--- config.mk ---
export PLATFORM = asap7
export DESIGN_NAME = controlador_alarme
export DESIGN_NICKNAME = d
export VERILOG_FILES = /design/src/rtl/controlador_alarme_pkg.sv /design/src/rtl/controlador_alarme_detector_borda.sv /design/src/rtl/controlador_alarme.sv
export SDC_FILE = /design/constraint.sdc
export NUM_CORES = 1
export LEC_CHECK = 0
export ABC_AREA = 1
export BUFFER_PORTS_ARGS = -buffer_cell BUFx2_ASAP7_75t_R
export CAP_MARGIN = 20
export CORE_MARGIN = 1
export CORE_UTILIZATION = 55
export CORNER = TC
export DETAILED_ROUTE_END_ITERATION = 8
export PLACE_DENSITY = 0.91
export SYNTH_ARGS = -nofsm -noshare
export SYNTH_HDL_FRONTEND = slang
export SYNTH_HIERARCHICAL = 1
export SYNTH_MINIMUM_KEEP_SIZE = 0
export SYNTH_SLANG_ARGS = --single-unit
--- constraint.sdc ---
# times in ps, capacitances in fF
create_clock -name clk -period 650 [get_ports clk]
set_input_delay 97.5 -clock clk [delete_from_list [all_inputs] [get_ports clk]]
set_output_delay 97.5 -clock clk [all_outputs]
set_load 3 [all_outputs]
--- src/rtl/controlador_alarme_pkg.sv ---
// Shared encodings for the alarm controller: state codes, timer clear patterns.
// The PANIC_INPUT_EN build reuses ST_PANIC; other builds leave code 5 unreachable.
package controlador_alarme_pkg;

  localparam int STATE_W = 3;

  localparam logic [STATE_W-1:0] ST_DISARMED    = 3'd0;
  localparam logic [STATE_W-1:0] ST_EXIT_DELAY  = 3'd1;
  localparam logic [STATE_W-1:0] ST_ARMED       = 3'd2;
  localparam logic [STATE_W-1:0] ST_ENTRY_DELAY = 3'd3;
  localparam logic [STATE_W-1:0] ST_ALARM       = 3'd4;
  localparam logic [STATE_W-1:0] ST_PANIC       = 3'd5;

  localparam logic [2:0] TIMER_HOLD = 3'b111;
  localparam logic [2:0] TIMER_RUN  = 3'b000;

  function automatic logic is_delay(input logic [STATE_W-1:0] s);
    return (s == ST_EXIT_DELAY) || (s == ST_ENTRY_DELAY);
  endfunction

endpackage

--- src/rtl/controlador_alarme_detector_borda.sv ---
// Registered rising-edge detector for the delay timer's expiry flag.
// rise is combinational from din and the registered copy of din.
module detector_borda (
  input  logic clk,
  input  logic clr,
  input  logic din,
  output logic rise
);

  logic din_q;

  always_ff @(posedge clk or negedge clr) begin
    if (!clr) din_q <= 1'b0;
    else      din_q <= din;
  end

  assign rise = din & ~din_q;

endmodule

--- src/rtl/controlador_alarme.sv ---
// Residential alarm sequencer: exit delay, armed watch, entry delay, alarm.
// Define PANIC_INPUT_EN to add the panic input and PANIC state.
module controlador_alarme
  import controlador_alarme_pkg::*;
#(
  parameter int N_ZONES   = 4,
  parameter int MAX_TRIES = 3
) (
  input  logic               clk,
  input  logic               clr,
  input  logic               arm_req,
  input  logic               disarm_req,
  input  logic               code_ok,
  input  logic [N_ZONES-1:0] sensor,
  input  logic               timer_hab,
`ifdef PANIC_INPUT_EN
  input  logic               panic,
`endif
  output logic [2:0]         timer_clr,
  output logic               siren,
  output logic               armed,
  output logic               delay_active,
  output logic [N_ZONES-1:0] zone,
  output logic               fault,
  output logic [STATE_W-1:0] state
);

  localparam logic [2:0] MAX_T = 3'(MAX_TRIES);

  logic               expiry;
  logic [STATE_W-1:0] next_state;
  logic [2:0]         tries_q, next_tries, tries_sat;
  logic [N_ZONES-1:0] next_zone;
  logic               next_fault;
  logic               good_code, bad_code;

  detector_borda u_borda (
    .clk  (clk),
    .clr  (clr),
    .din  (timer_hab),
    .rise (expiry)
  );

  // Keypad requests are single-cycle pulses with no backpressure; code_ok
  // only has meaning in a cycle where disarm_req is high.
  assign good_code = disarm_req & code_ok;
  assign bad_code  = disarm_req & ~code_ok;
  assign tries_sat = (tries_q >= MAX_T) ? MAX_T : tries_q + 3'd1;

  always_comb begin
    next_state = state;
    next_tries = tries_q;
    next_zone  = zone;
    next_fault = 1'b0;
    case (state)
      ST_DISARMED: begin
        next_tries = '0;
        if (arm_req) begin
          if (sensor == '0) next_state = ST_EXIT_DELAY;
          else              next_fault = 1'b1;
        end
      end
      ST_EXIT_DELAY, ST_ARMED, ST_ENTRY_DELAY, ST_ALARM: begin
        if (good_code) begin
          next_state = ST_DISARMED;
          next_tries = '0;
          next_zone  = '0;
        end else begin
          if (state == ST_ENTRY_DELAY) next_zone = zone | sensor;
          if (bad_code) next_tries = tries_sat;
          // Lockout outranks expiry and sensors; a non-final wrong code does not.
          if (bad_code && (tries_sat == MAX_T))
            next_state = ST_ALARM;
          else if ((state == ST_EXIT_DELAY) && expiry)
            next_state = ST_ARMED;
          else if ((state == ST_ENTRY_DELAY) && expiry)
            next_state = ST_ALARM;
          else if ((state == ST_ARMED) && (|sensor)) begin
            next_state = ST_ENTRY_DELAY;
            next_zone  = sensor;
          end
        end
      end
`ifdef PANIC_INPUT_EN
      ST_PANIC: begin
        if (good_code) begin
          next_state = ST_DISARMED;
          next_tries = '0;
          next_zone  = '0;
        end else if (bad_code) begin
          next_tries = tries_sat;
        end
      end
`endif
      default: begin
        next_state = ST_DISARMED;
        next_tries = '0;
        next_zone  = '0;
      end
    endcase
`ifdef PANIC_INPUT_EN
    if (panic) begin
      next_state = ST_PANIC;
      next_fault = 1'b0;
    end
`endif
  end

  always_ff @(posedge clk or negedge clr) begin
    if (!clr) begin
      state        <= ST_DISARMED;
      tries_q      <= '0;
      zone         <= '0;
      fault        <= 1'b0;
      timer_clr    <= TIMER_HOLD;
      siren        <= 1'b0;
      armed        <= 1'b0;
      delay_active <= 1'b0;
    end else begin
      state        <= next_state;
      tries_q      <= next_tries;
      zone         <= next_zone;
      fault        <= next_fault;
      timer_clr    <= is_delay(next_state) ? TIMER_RUN : TIMER_HOLD;
      siren        <= (next_state == ST_ALARM) || (next_state == ST_PANIC);
      armed        <= (next_state == ST_ARMED) || (next_state == ST_ENTRY_DELAY);
      delay_active <= is_delay(next_state);
    end
  end

endmodule

==> key figures, run 1 <==
Critical path
  • CP Capture Type: output port
  • Top delay family on crit path: flip-flops
  • Crit path max fanout: 5
  • Worst stage delay on the critical path: 82 ps
  • WS Path Type: reg2out
  • RR Endpoint: state[0]
  • Buf/Inv on CP: 2
  • RR Startpoint: state[0]
  • Critical Path Source Type: flop
  • Slowest CP cell: DFFASRHQNx1
  • Critical Path AT: 187 ps
  • Reg2reg setup slack: about 390 ps
  • CP Depth: 2
  • Critical path required time: 553 ps
  • CP endpoint: siren
  • Worst r2r path cells: 5
  • Critical path origin: siren
  • Critical-path cell list: INVx1, BUFx2

Routing
  • Drt initial violations: 12
  • # DRC: 0
  • WL M4: roughly 11 um
  • Via density: 5.11
  • M2 WL: 65 um
  • Final antenna-violating net count: 0
  • WL per Instance: about 1.3 um
  • Vias: 746
  • Top sig layer: M5
  • Drt total wl: 183 um
  • First drt pass iteration count: 2
  • M3 routed WL: slightly above 90 um

Die
  • IO Pins: 24
  • Full die area: roughly 41 um^2
  • Core Region: 18.9 um^2
  • Row cnt: 16
  • Initial core utilization: 56.9%
  • Die Y: 6.42 um
  • Die width: 6.42 um

Clock tree
  • Resize count post-CTS: 0
  • Max Root-Sink Buffers: 2
  • TritonCTS Buffers: 3
  • Clock Sinks: 12
  • Post-CTS setup buffers: 0
  • CTS HTree Levels: 1
  • Cts hold-fix bufs: 0
  • Clock-pin slew on the worst setup and hold paths: 23 ps
  • Clk root buf: BUFx2
  • Skew-Pair Late Insertion Delay: about 40 ps
  • CTS tree: built

Pwr
  • Static Leak: 11.1 nW
  • Comb power frac: 14.3%
  • Clock share of power: 47.2%
  • PD cells: roughly 2600 mW/mm^2
  • Sw frac: between 20 and 30%
  • VDD IR max: 0.913 mV
  • Sequential fraction of design power: 38.5%
  • Power Internal: 0.0256 mW
  • P_sw: 0.0110 mW

STA
  • Fin crit share: a little over two fifths
  • Clk_skew: 2.54 ps
  • Final setup TNS: 0 ps
  • Final Max Slew Viols: 0
  • RSZ-0062 raised after global routing: no
  • Final setup fails: 0
  • Slew margin rel.: 68.1%
  • Worst-Margin Slew: roughly 100 ps
  • Max frequency: 3520 MHz
  • Tmin final: approximately 280 ps
  • Final hold viol count: 0

Layout
  • Most common cell after layout, fill and taps aside: BUFx2
  • Share of cells above drive strength 1: around 36%
  • Most frequent cells in the layout: BUFx2, INVx1, DFFASRHQNx1, TIEHIx1
  • Area Overhead vs Synth: 28.6%
  • Post-layout net count: 125
  • Fin area: about 14 um^2
  • Diodes inserted: 0

Synthesis
  • Mapped cell area: around 11 um^2
  • #FFs+latches synth: 12
  • Post-synthesis sequential area ratio: 42.3%
  • Synthesized area per cell: around 0.13 um^2
  • Mapped Cells: 82
  • Distinct cell type count after synthesis: 20
  • Ys Warns: 33

Global route
  • Number of global-route vias before repair: 796
  • Largest net degree at the start of global routing: 13
  • Grt ovf: 0
  • First-pass GRT wire length: between 300 and 400 um
  • Tot GR Track Use: under 10%

Outcome
  • Status: finished, final reports clean

Job
  • Max cap viols: 0

Place
  • GPL Wtd Cong: 0.485
  • Post-DP HPWL: 154 um
  • IO Port Bufs: 23
  • Placed cell areas: 13.4 um^2

Min path
  • Hold WC Path Type: in2async
-- how the worst min path moves through the flow --
stage                         endpoint  slack (ps)  cells after the start     from
after floorplan           timer_clr[1]          71                      0      clr
after global placement         zone[3]          67                      3  zone[3]
after detailed placement       zone[3]          68                      3  zone[3]
after CTS                        siren          54                      1      clr
after global routing             siren          53                      1      clr
final                            siren          54                      1      clr
-- layout make-up --
type	count	area (um^2)
inverters	16	0.744
multi-input cells	47	5.00
fillers	111	5.07
well taps	32	0.933
repair buffers	23	1.68
tie cells	12	0.525
clock buffers	4	0.394
flip-flops and latches	12	4.55
-- synthesized netlist by cell type (all sizes together) --
cell type	number	share of area (%)
INV	16	6.9
DFFASRHQN	12	42
AOI21	9	9.8
OAI21	9	9.8
NOR2	7	5.7
AND2	5	4.6
BUF	5	3.4
NAND2	5	5.2
AND3	3	2.4
OA21	2	1.9
OR3	2	1.6
TIEHI	2	0.81
XOR2	2	3.0
AND4	1	0.95
AO21	1	0.81
OR2	1	0.81
-- logic make-up after synthesis --
| family | Yosys count | synth area share (%) |
|---|---|---|
| and+or+nand+nor | 24 | 21.3 |
| AOI/OAI and AO/OA | 21 | 22.3 |
| buffers and inverters | 21 | 10.3 |
| DFF | 12 | 42.3 |
| xor gates and xnor gates | 2 | 2.99 |
| other | 2 | 0.814 |
-- sequential cells by signal, summed over array words and instances, names as in the netlist --
register,cells
fault,1
u_borda/din_q,1
timer_clr,1
state,2
siren,1
zone,4
tries_q,2
-- metal layers --
| layer | vias up | GRT usage [%] |
|---|---|---|
| M2 | 397 | 11.2 |
| M1 | 302 | - |
| M3 | 31 | 13.2 |
| M4 | 16 | 2.22 |
| M7 | - | 0 |
| M6 | 0 | 0 |
| M5 | 0 | 3.93 |
-- through the flow --
stage | setup WS, ps | total power, mW | instances | utilization [%] | hold WS (ps)
after floorplan | 405 | 0.0173 | 92 | - | 70.8
after global placement | 391 | 0.0196 | 142 | 71.1 | 67.4
after detailed placement | 387 | 0.0197 | 142 | 71.1 | 67.6
after CTS | 364 | 0.0367 | 146 | 73.1 | 53.6
after global routing | 360 | 0.0377 | 146 | 73.1 | 52.8
final | 366 | 0.0365 | 146 | 73.1 | 53.6
-- power groups by stage --
stage	Combinational (mW)	Sequential (mW)	Clock, mW
finish	0.00523	0.0140	0.0172
global route	0.00555	0.0141	0.0181
CTS	0.00524	0.0140	0.0174
detailed placement	0.00523	0.0145	0
global placement	0.00517	0.0145	0
floorplan	0.00284	0.0144	0
Power figures use the tool's default switching activity.
==> inputs of run 2 (changes only) <==
Settings changed: ABC_AREA 1 to 0, CORE_UTILIZATION 55 to 51, PLACE_DENSITY 0.91 to 0.86.
Clock period 650 ps to 300 ps, I/O delays scaled along.
==> run 2 against run 1 <==
  * Register-to-register slack worse by 320 ps
  * Worst hold slack worse by 49 ps
  * Total power up 120%
  * Clock power up 120%
  * Largest cell class unchanged
  * Final cell count down 4.1%
  * Cell area up 2.5%
  * Die area up 8.2%
  * Flip-flop and latch count unchanged
  * Clock skew up 0.67 ps
  * Routed wire length up 7.7%
  * Via count up 5.6%
==> key figures, run 2 <==
Outcome
  • Status: finished, final reports clean

Place
  • Post-placement cell count: 135 (-4.9%)
  • Post-DP HPWL: 158 um (+2.3%)
  • IO Port Bufs: 23 (unchanged)
  • GPL Wtd Cong: 0.479 (-1.2%)

Die
  • Full die area: 44.6 um^2 (+8.2%)
  • Die Y: 6.68 um (+4.0%)
  • Die width: 6.68 um (+4.0%)
  • Core Region: 21.3 um^2 (+13%)
  • IO Pins: 24 (unchanged)
  • Initial core utilization: 52.4% (-4.5 points)
  • Row cnt: 17 (+1)

Layout
  • Share of cells above drive strength 1: 51.9% (+16 points)
  • Number of fillers in the final layout: 120 (+8.1%)
  • Fin util: 66.5% (-6.7 points)
  • Non-Filler Instances: 140 (-4.1%)
  • Most common cell after layout, fill and taps aside: BUFx2
  • Biggest register: zone
  • Max reg flops: 4 (unchanged)
  • Area Overhead vs Synth: 26.9%
  • Biggest regs: zone (4), state (2), tries_q (2)
  • Most frequent cells in the layout: BUFx2, DFFASRHQNx1, TIEHIx1
  • Diodes inserted: 0 (unchanged)
  • Post-layout net count: 117 (-6.4%)

Synthesis
  • Mapped cell area: 11.2 um^2 (+3.9%)
  • Synth top area share: 40.7% (-1.6 points)
  • Post-synthesis xor/xnor area fraction: 3.00% (+0.018 points)
  • Area fraction in and, or, nand and nor cells after synthesis: 15.9% (-5.4 points)
  • Yosys top cell by area: DFFASRHQNx1
  • Mapped Cells: 75 (-8.5%)
  • Main combinational cell family by area after synthesis: compound AO/OA/AOI/OAI gates
  • Main flop type after synthesis: DFFASRHQNx1
  • Distinct cell type count after synthesis: 23 (+15%)
  • Ys Warns: 33 (unchanged)
  • Synthesized area per cell: 0.149 um^2 (+14%)
  • Most common library cells after synthesis: DFFASRHQNx1, OA211x2, INVx1
  • Most common cell in the netlist: DFFASRHQNx1
  • Synth top area cells: DFFASRHQNx1, OA211x2, AO211x2
  • Complex-gate fraction of the synthesized area: 29.8% (+7.5 points)
  • Post-synthesis sequential area ratio: 40.7% (-1.6 points)
  • #FFs+latches synth: 12 (unchanged)
  • Adder-Cell Fraction of Synth Area: 0% (unchanged)
  • Fraction of registers with async set/reset: 100% (unchanged)

STA
  • Clk_skew: 3.21 ps (+0.673 ps)
  • Fin crit share: 83.7%
  • RSZ-0062 raised after global routing: no
  • Final Max Slew Viols: 0 (unchanged)
  • Final setup fails: 0 (unchanged)
  • Final setup TNS: 0 ps (unchanged)
  • Max frequency: 3980 MHz
  • Slew margin rel.: 73.5% (+5.4 points)
  • Worst-Margin Slew: 84.7 ps (-17.4 ps)
  • Final hold viol count: 0 (unchanged)
  • Tmin final: 251 ps

Min path
  • Hold WC Path Type: in2reg
  • Hold Crit Endpoint: u_borda/din_q
  • Hold Path Stages: 1
  • Hold path startpoint: timer_hab

Global route
  • Number of global-route vias before repair: 787 (-1.1%)
  • Grt ovf: 0 (unchanged)
  • First-pass GRT wire length: 331 um (+2.5%)
  • Tot GR Track Use: 5.96% (-0.28 points)
  • Largest net degree at the start of global routing: 13 (unchanged)

Routing
  • Vias: 788 (+5.6%)
  • Drt total wl: 197 um (+7.7%)
  • # DRC: 0 (unchanged)
  • Drt initial violations: 19 (+7)
  • WL per Instance: 1.41 um (+12%)
  • Via density: 5.63 (+10%)
  • Final antenna-violating net count: 0 (unchanged)
  • First drt pass iteration count: 2 (unchanged)

Critical path
  • Crit path max fanout: 12 (+7)
  • Reg2reg setup slack: 69 ps (-319 ps)
  • Critical Path Source Type: flop
  • WS Path Type: reg2out
  • Worst r2r path cells: 4 (-1)
  • RR Startpoint: state[0]
  • Critical path required time: 255 ps (-297 ps)
  • RR Endpoint: state[1]
  • CP Capture Type: output port
  • Critical Path AT: 206 ps (+19 ps)

Clock tree
  • TritonCTS Buffers: 3 (unchanged)
  • Resize count post-CTS: 0 (unchanged)
  • Clock Sinks: 12 (unchanged)
  • Skew-Pair Late Insertion Delay: 41 ps (about the same)
  • Clk root buf: BUFx2
  • CTS tree: built
  • Max Root-Sink Buffers: 2 (unchanged)
  • Clock-pin slew on the worst setup and hold paths: 22 ps (about the same)
  • Post-CTS setup buffers: 0 (unchanged)
  • CTS HTree Levels: 1 (unchanged)
  • Cts hold-fix bufs: 0 (unchanged)

Pwr
  • Static Leak: 11.2 nW (+1.5%)
  • VDD IR max: 2.40 mV (+160%)
  • PD cells: 5570 mW/mm^2 (+110%)

Job
  • Max cap viols: 0 (unchanged)
-- run 2: cell types whose count changed after synthesis, moves of 4 or more --
cell,change
OA211x2,+10
OAI21x1,-9
AOI21x1,-6
NOR2x1,-6
INVx1,-5
AO211x2,+4
OA22x2,+4
-- run 2: how the worst max path moves through the flow --
stage,startpoint,cells past startpoint,slack [ps],to
6_report,state[0],2,49,state[0]
3_3_place_gp,state[0],4,77,state[1]
2_1_floorplan,siren,4,81,state[1]
4_1_cts,state[0],2,47,state[0]
5_1_grt,state[0],2,40,state[0]
3_5_place_dp,state[0],4,70,state[1]
-- run 2: final cells by class --
type	instances	area (um^2)	area share [%]
clock buffers	4	0.394	2.78
inverters	11	0.525	3.70
multi-input cells	43	5.44	38.4
flip-flops and latches	12	4.55	32.1
well taps	34	0.991	7.00
tie cells	12	0.525	3.70
repair buffers	24	1.75	12.3
-- run 2: worst max-delay path: stages, from the launching register on --
cell and delay (ps):
DFFASRHQNx1 74, INVx1 51, BUFx2 40
-- run 2: layer usage --
layer / GRT usage (%) / wire length [um] / vias up
M7: 0 / 0 / -
M6: 0 / 0 / 0
M5: 2.89 / 8 / 0
M4: 3.11 / 24 / 11
M3: 11.1 / 91 / 49
M2: 12.4 / 73 / 425
M1: - / - / 303
-- run 2: logic make-up after synthesis --
logic type      Yosys count
flops                    12
simple gates             17
compound gates           24
other cells               2
buf+inv                  18
xor+xnor                  2
-- run 2: power by group --
group          leakage (nW)  switching (mW)  total (mW)  internal (mW)
sequential             1.83        0.000292      0.0297         0.0294
combinational          8.97         0.00700      0.0120        0.00497
clock                 0.443          0.0159      0.0373         0.0213
total                  11.2          0.0232      0.0790         0.0557
-- run 2: through the flow --
step | area (um^2) | power [mW] | setup slack, ps | hold WS (ps)
6_report | 14.2 | 0.0790 | 49.0 | 4.63
5_1_grt | 14.2 | 0.0821 | 40.3 | 1.45
4_1_cts | 14.1 | 0.0792 | 47.5 | 1.23
3_5_place_dp | 13.7 | 0.0424 | 70.3 | 51.0
3_3_place_gp | 13.7 | 0.0422 | 76.6 | 50.6
2_1_floorplan | 11.6 | 0.0381 | 80.6 | 18.3
==> inputs of run 3 (changes only) <==
Clock period 300 ps to 240 ps, I/O delays scaled along.
==> run 3 against run 2 <==
  * Utilization is 1.3 points higher
  * Non-clock buffer count is 5 higher
  * Clock power is 17% lower
  * Sequential share of layout area is 0.62 points lower
  * Largest power group is now sequential cells
==> key figures, run 3 (synthesis results as in run 2) <==
Routing
  • # DRC: 0 (unchanged)
  • Final antenna-violating net count: 0 (unchanged)
  • WL per Instance: 1.37 um (-2.8%)
  • Drt initial violations: 6 (-13)
  • M2 WL: 78 um (+6.8%)
  • WL M4: 22 um (-8.3%)
  • Via density: 5.53 (-1.8%)
  • Vias: 796 (+1.0%)
  • First drt pass iteration count: 2 (unchanged)
  • M3 routed WL: 90 um (-1.1%)
  • Drt total wl: 197 um (unchanged)

Die
  • Core Region: 21.3 um^2 (unchanged)
  • Full die area: 44.6 um^2 (unchanged)
  • Die width: 6.68 um (unchanged)
  • Die Y: 6.68 um (unchanged)
  • IO Pins: 24 (unchanged)
  • Row cnt: 17 (unchanged)
  • Initial core utilization: 52.4% (unchanged)

STA
  • Final setup fails: 0 (unchanged)
  • Fin crit share: around 96%
  • Final worst-path setup slack: 10.5 ps (-38.5 ps)
  • Max frequency: 4360 MHz
  • Final Max Slew Viols: 0 (unchanged)
  • Worst-Margin Slew: 54.7 ps (-30.1 ps)
  • Slew margin rel.: 82.9% (+9.4 points)
  • Hold slack: 9.55 ps (+4.92 ps)
  • Final hold viol count: 0 (unchanged)
  • Clk_skew: 2.18 ps (-1.03 ps)
  • Tmin final: 229 ps
  • RSZ-0062 raised after global routing: no
  • Final setup TNS: 0 ps (unchanged)

Pwr
  • Static Leak: 12.0 nW (+6.4%)
  • VDD IR max: 2.67 mV (+11%)
  • PD cells: 5810 mW/mm^2 (+4.2%)

Layout
  • Share of cells above drive strength 1: 54.5% (+2.7 points)
  • Biggest register: zone
  • Post-layout net count: 122 (+4.3%)
  • Max reg flops: 4 (unchanged)
  • Diodes inserted: 0 (unchanged)
  • Number of fillers in the final layout: 122 (+1.7%)
  • Fin util: 67.8% (+1.3 points)
  • Storage cell area: 4.55 um^2 (unchanged)
  • Footprint of the multi-input gates: 5.44 um^2 (unchanged)
  • Most common cell after layout, fill and taps aside: BUFx2
  • Most frequent cells in the layout: BUFx2, DFFASRHQNx1, TIEHIx1
  • Area Overhead vs Synth: 29.4%
  • Biggest regs: zone (4), state (2), tries_q (2)
  • Fin area: 14.4 um^2 (+2.0%)

Min path
  • Hold WC Path Type: in2async

Critical path
  • Crit path max fanout: 11 (-1)
  • WS Path Type: reg2out
  • CP Capture Type: output port
  • Worst stage delay on the critical path: 76 ps (+3 ps)
  • Critical path required time: 204 ps (-51 ps)
  • Worst r2r path cells: 4 (unchanged)
  • Critical Path Source Type: flop
  • Critical-path cell list: INVx3, BUFx3, BUFx2
  • Critical Path AT: 193 ps (-13 ps)
  • Slowest CP cell: DFFASRHQNx1

Global route
  • Tot GR Track Use: 6.10% (+0.14 points)
  • M2 GRT Util: 12.9% (+0.55 points)
  • Grt M4 use: 3.01% (-0.097 points)
  • First-pass GRT wire length: 342 um (+3.3%)
  • Routing usage on M3: 11.5% (+0.44 points)
  • GR peak layer: M2
  • Grt ovf: 0 (unchanged)
  • Largest net degree at the start of global routing: 13 (unchanged)
  • Number of global-route vias before repair: 805 (+2.3%)

Place
  • IO Port Bufs: 23 (unchanged)
  • Placement Setup Slack: 12.9 ps (-57.4 ps)
  • GPL Wtd Cong: 0.478 (-0.25%)
  • Placed cell areas: 14.0 um^2 (+1.9%)
  • Post-DP HPWL: 156 um (-1.5%)

Job
  • Max cap viols: 0 (unchanged)

Clock tree
  • Clk root buf: BUFx2
  • Max Root-Sink Buffers: 2 (unchanged)
  • Skew-Pair Late Insertion Delay: 40 ps (about the same)
  • Clock Sinks: 12 (unchanged)
  • CTS tree: built
  • CTS HTree Levels: 1 (unchanged)
  • TritonCTS Buffers: 3 (unchanged)
  • Clock-pin slew on the worst setup and hold paths: 21 ps (about the same)

Outcome
  • Status: finished, final reports clean
-- run 3: where the power goes --
group	leakage (nW)	internal (mW)	switching [mW]	total [mW]
clock	0.205	0.0129	0.0182	0.0311
sequential	1.83	0.0368	0.000388	0.0372
combinational	9.94	0.00664	0.00892	0.0156
total	12.0	0.0564	0.0275	0.0839
-- run 3: area by class of cell --
cell class | instances | share of cell area, %
timing repair buffer | 29 | 15.0
clock buffer | 3 | 1.51
sequential | 12 | 31.5
tap | 34 | 6.86
inverter | 11 | 3.83
tie | 12 | 3.63
multi-input combinational | 43 | 37.6
-- run 3: worst paths after layout --
check / startpoint / to / slack, ps
min reg2reg: tries_q[1] / tries_q[1] / 63
max in group asynchronous: clr / timer_clr[1] / 193
min in group clk: arm_req / fault / 10
max reg2reg: state[0] / state[0] / 18
min: clr / zone[3] / 10
max: state[0] / state[0] / 11
-- run 3: timing repair --
item                       4_1_cts  5_1_grt
cloned                           0        0
resized for setup                1        1
hold endpoints to repair        12        0
setup endpoints to repair        2        2
setup buffers                    0        1
hold buffers                     2        0
-- run 3: through the flow --
stage	instances	total power, mW
floorplan	85	0.0476
global placement	138	0.0529
detailed placement	138	0.0531
CTS	143	0.0842
global route	144	0.0876
finish	144	0.0839
-- run 3: metal layers --
metal / up-vias / share of wire, %
M1: 314 / -
M2: 432 / 40
M3: 41 / 46
M4: 9 / 11
M5: 0 / 3.6
M6: 0 / 0
M7: - / 0
-- run 3: critical path: cells and delay by family, from the launching register on --
kind | cells | cell delay (ps)
buffers and inverters | 3 | 74
flip-flops | 1 | 76
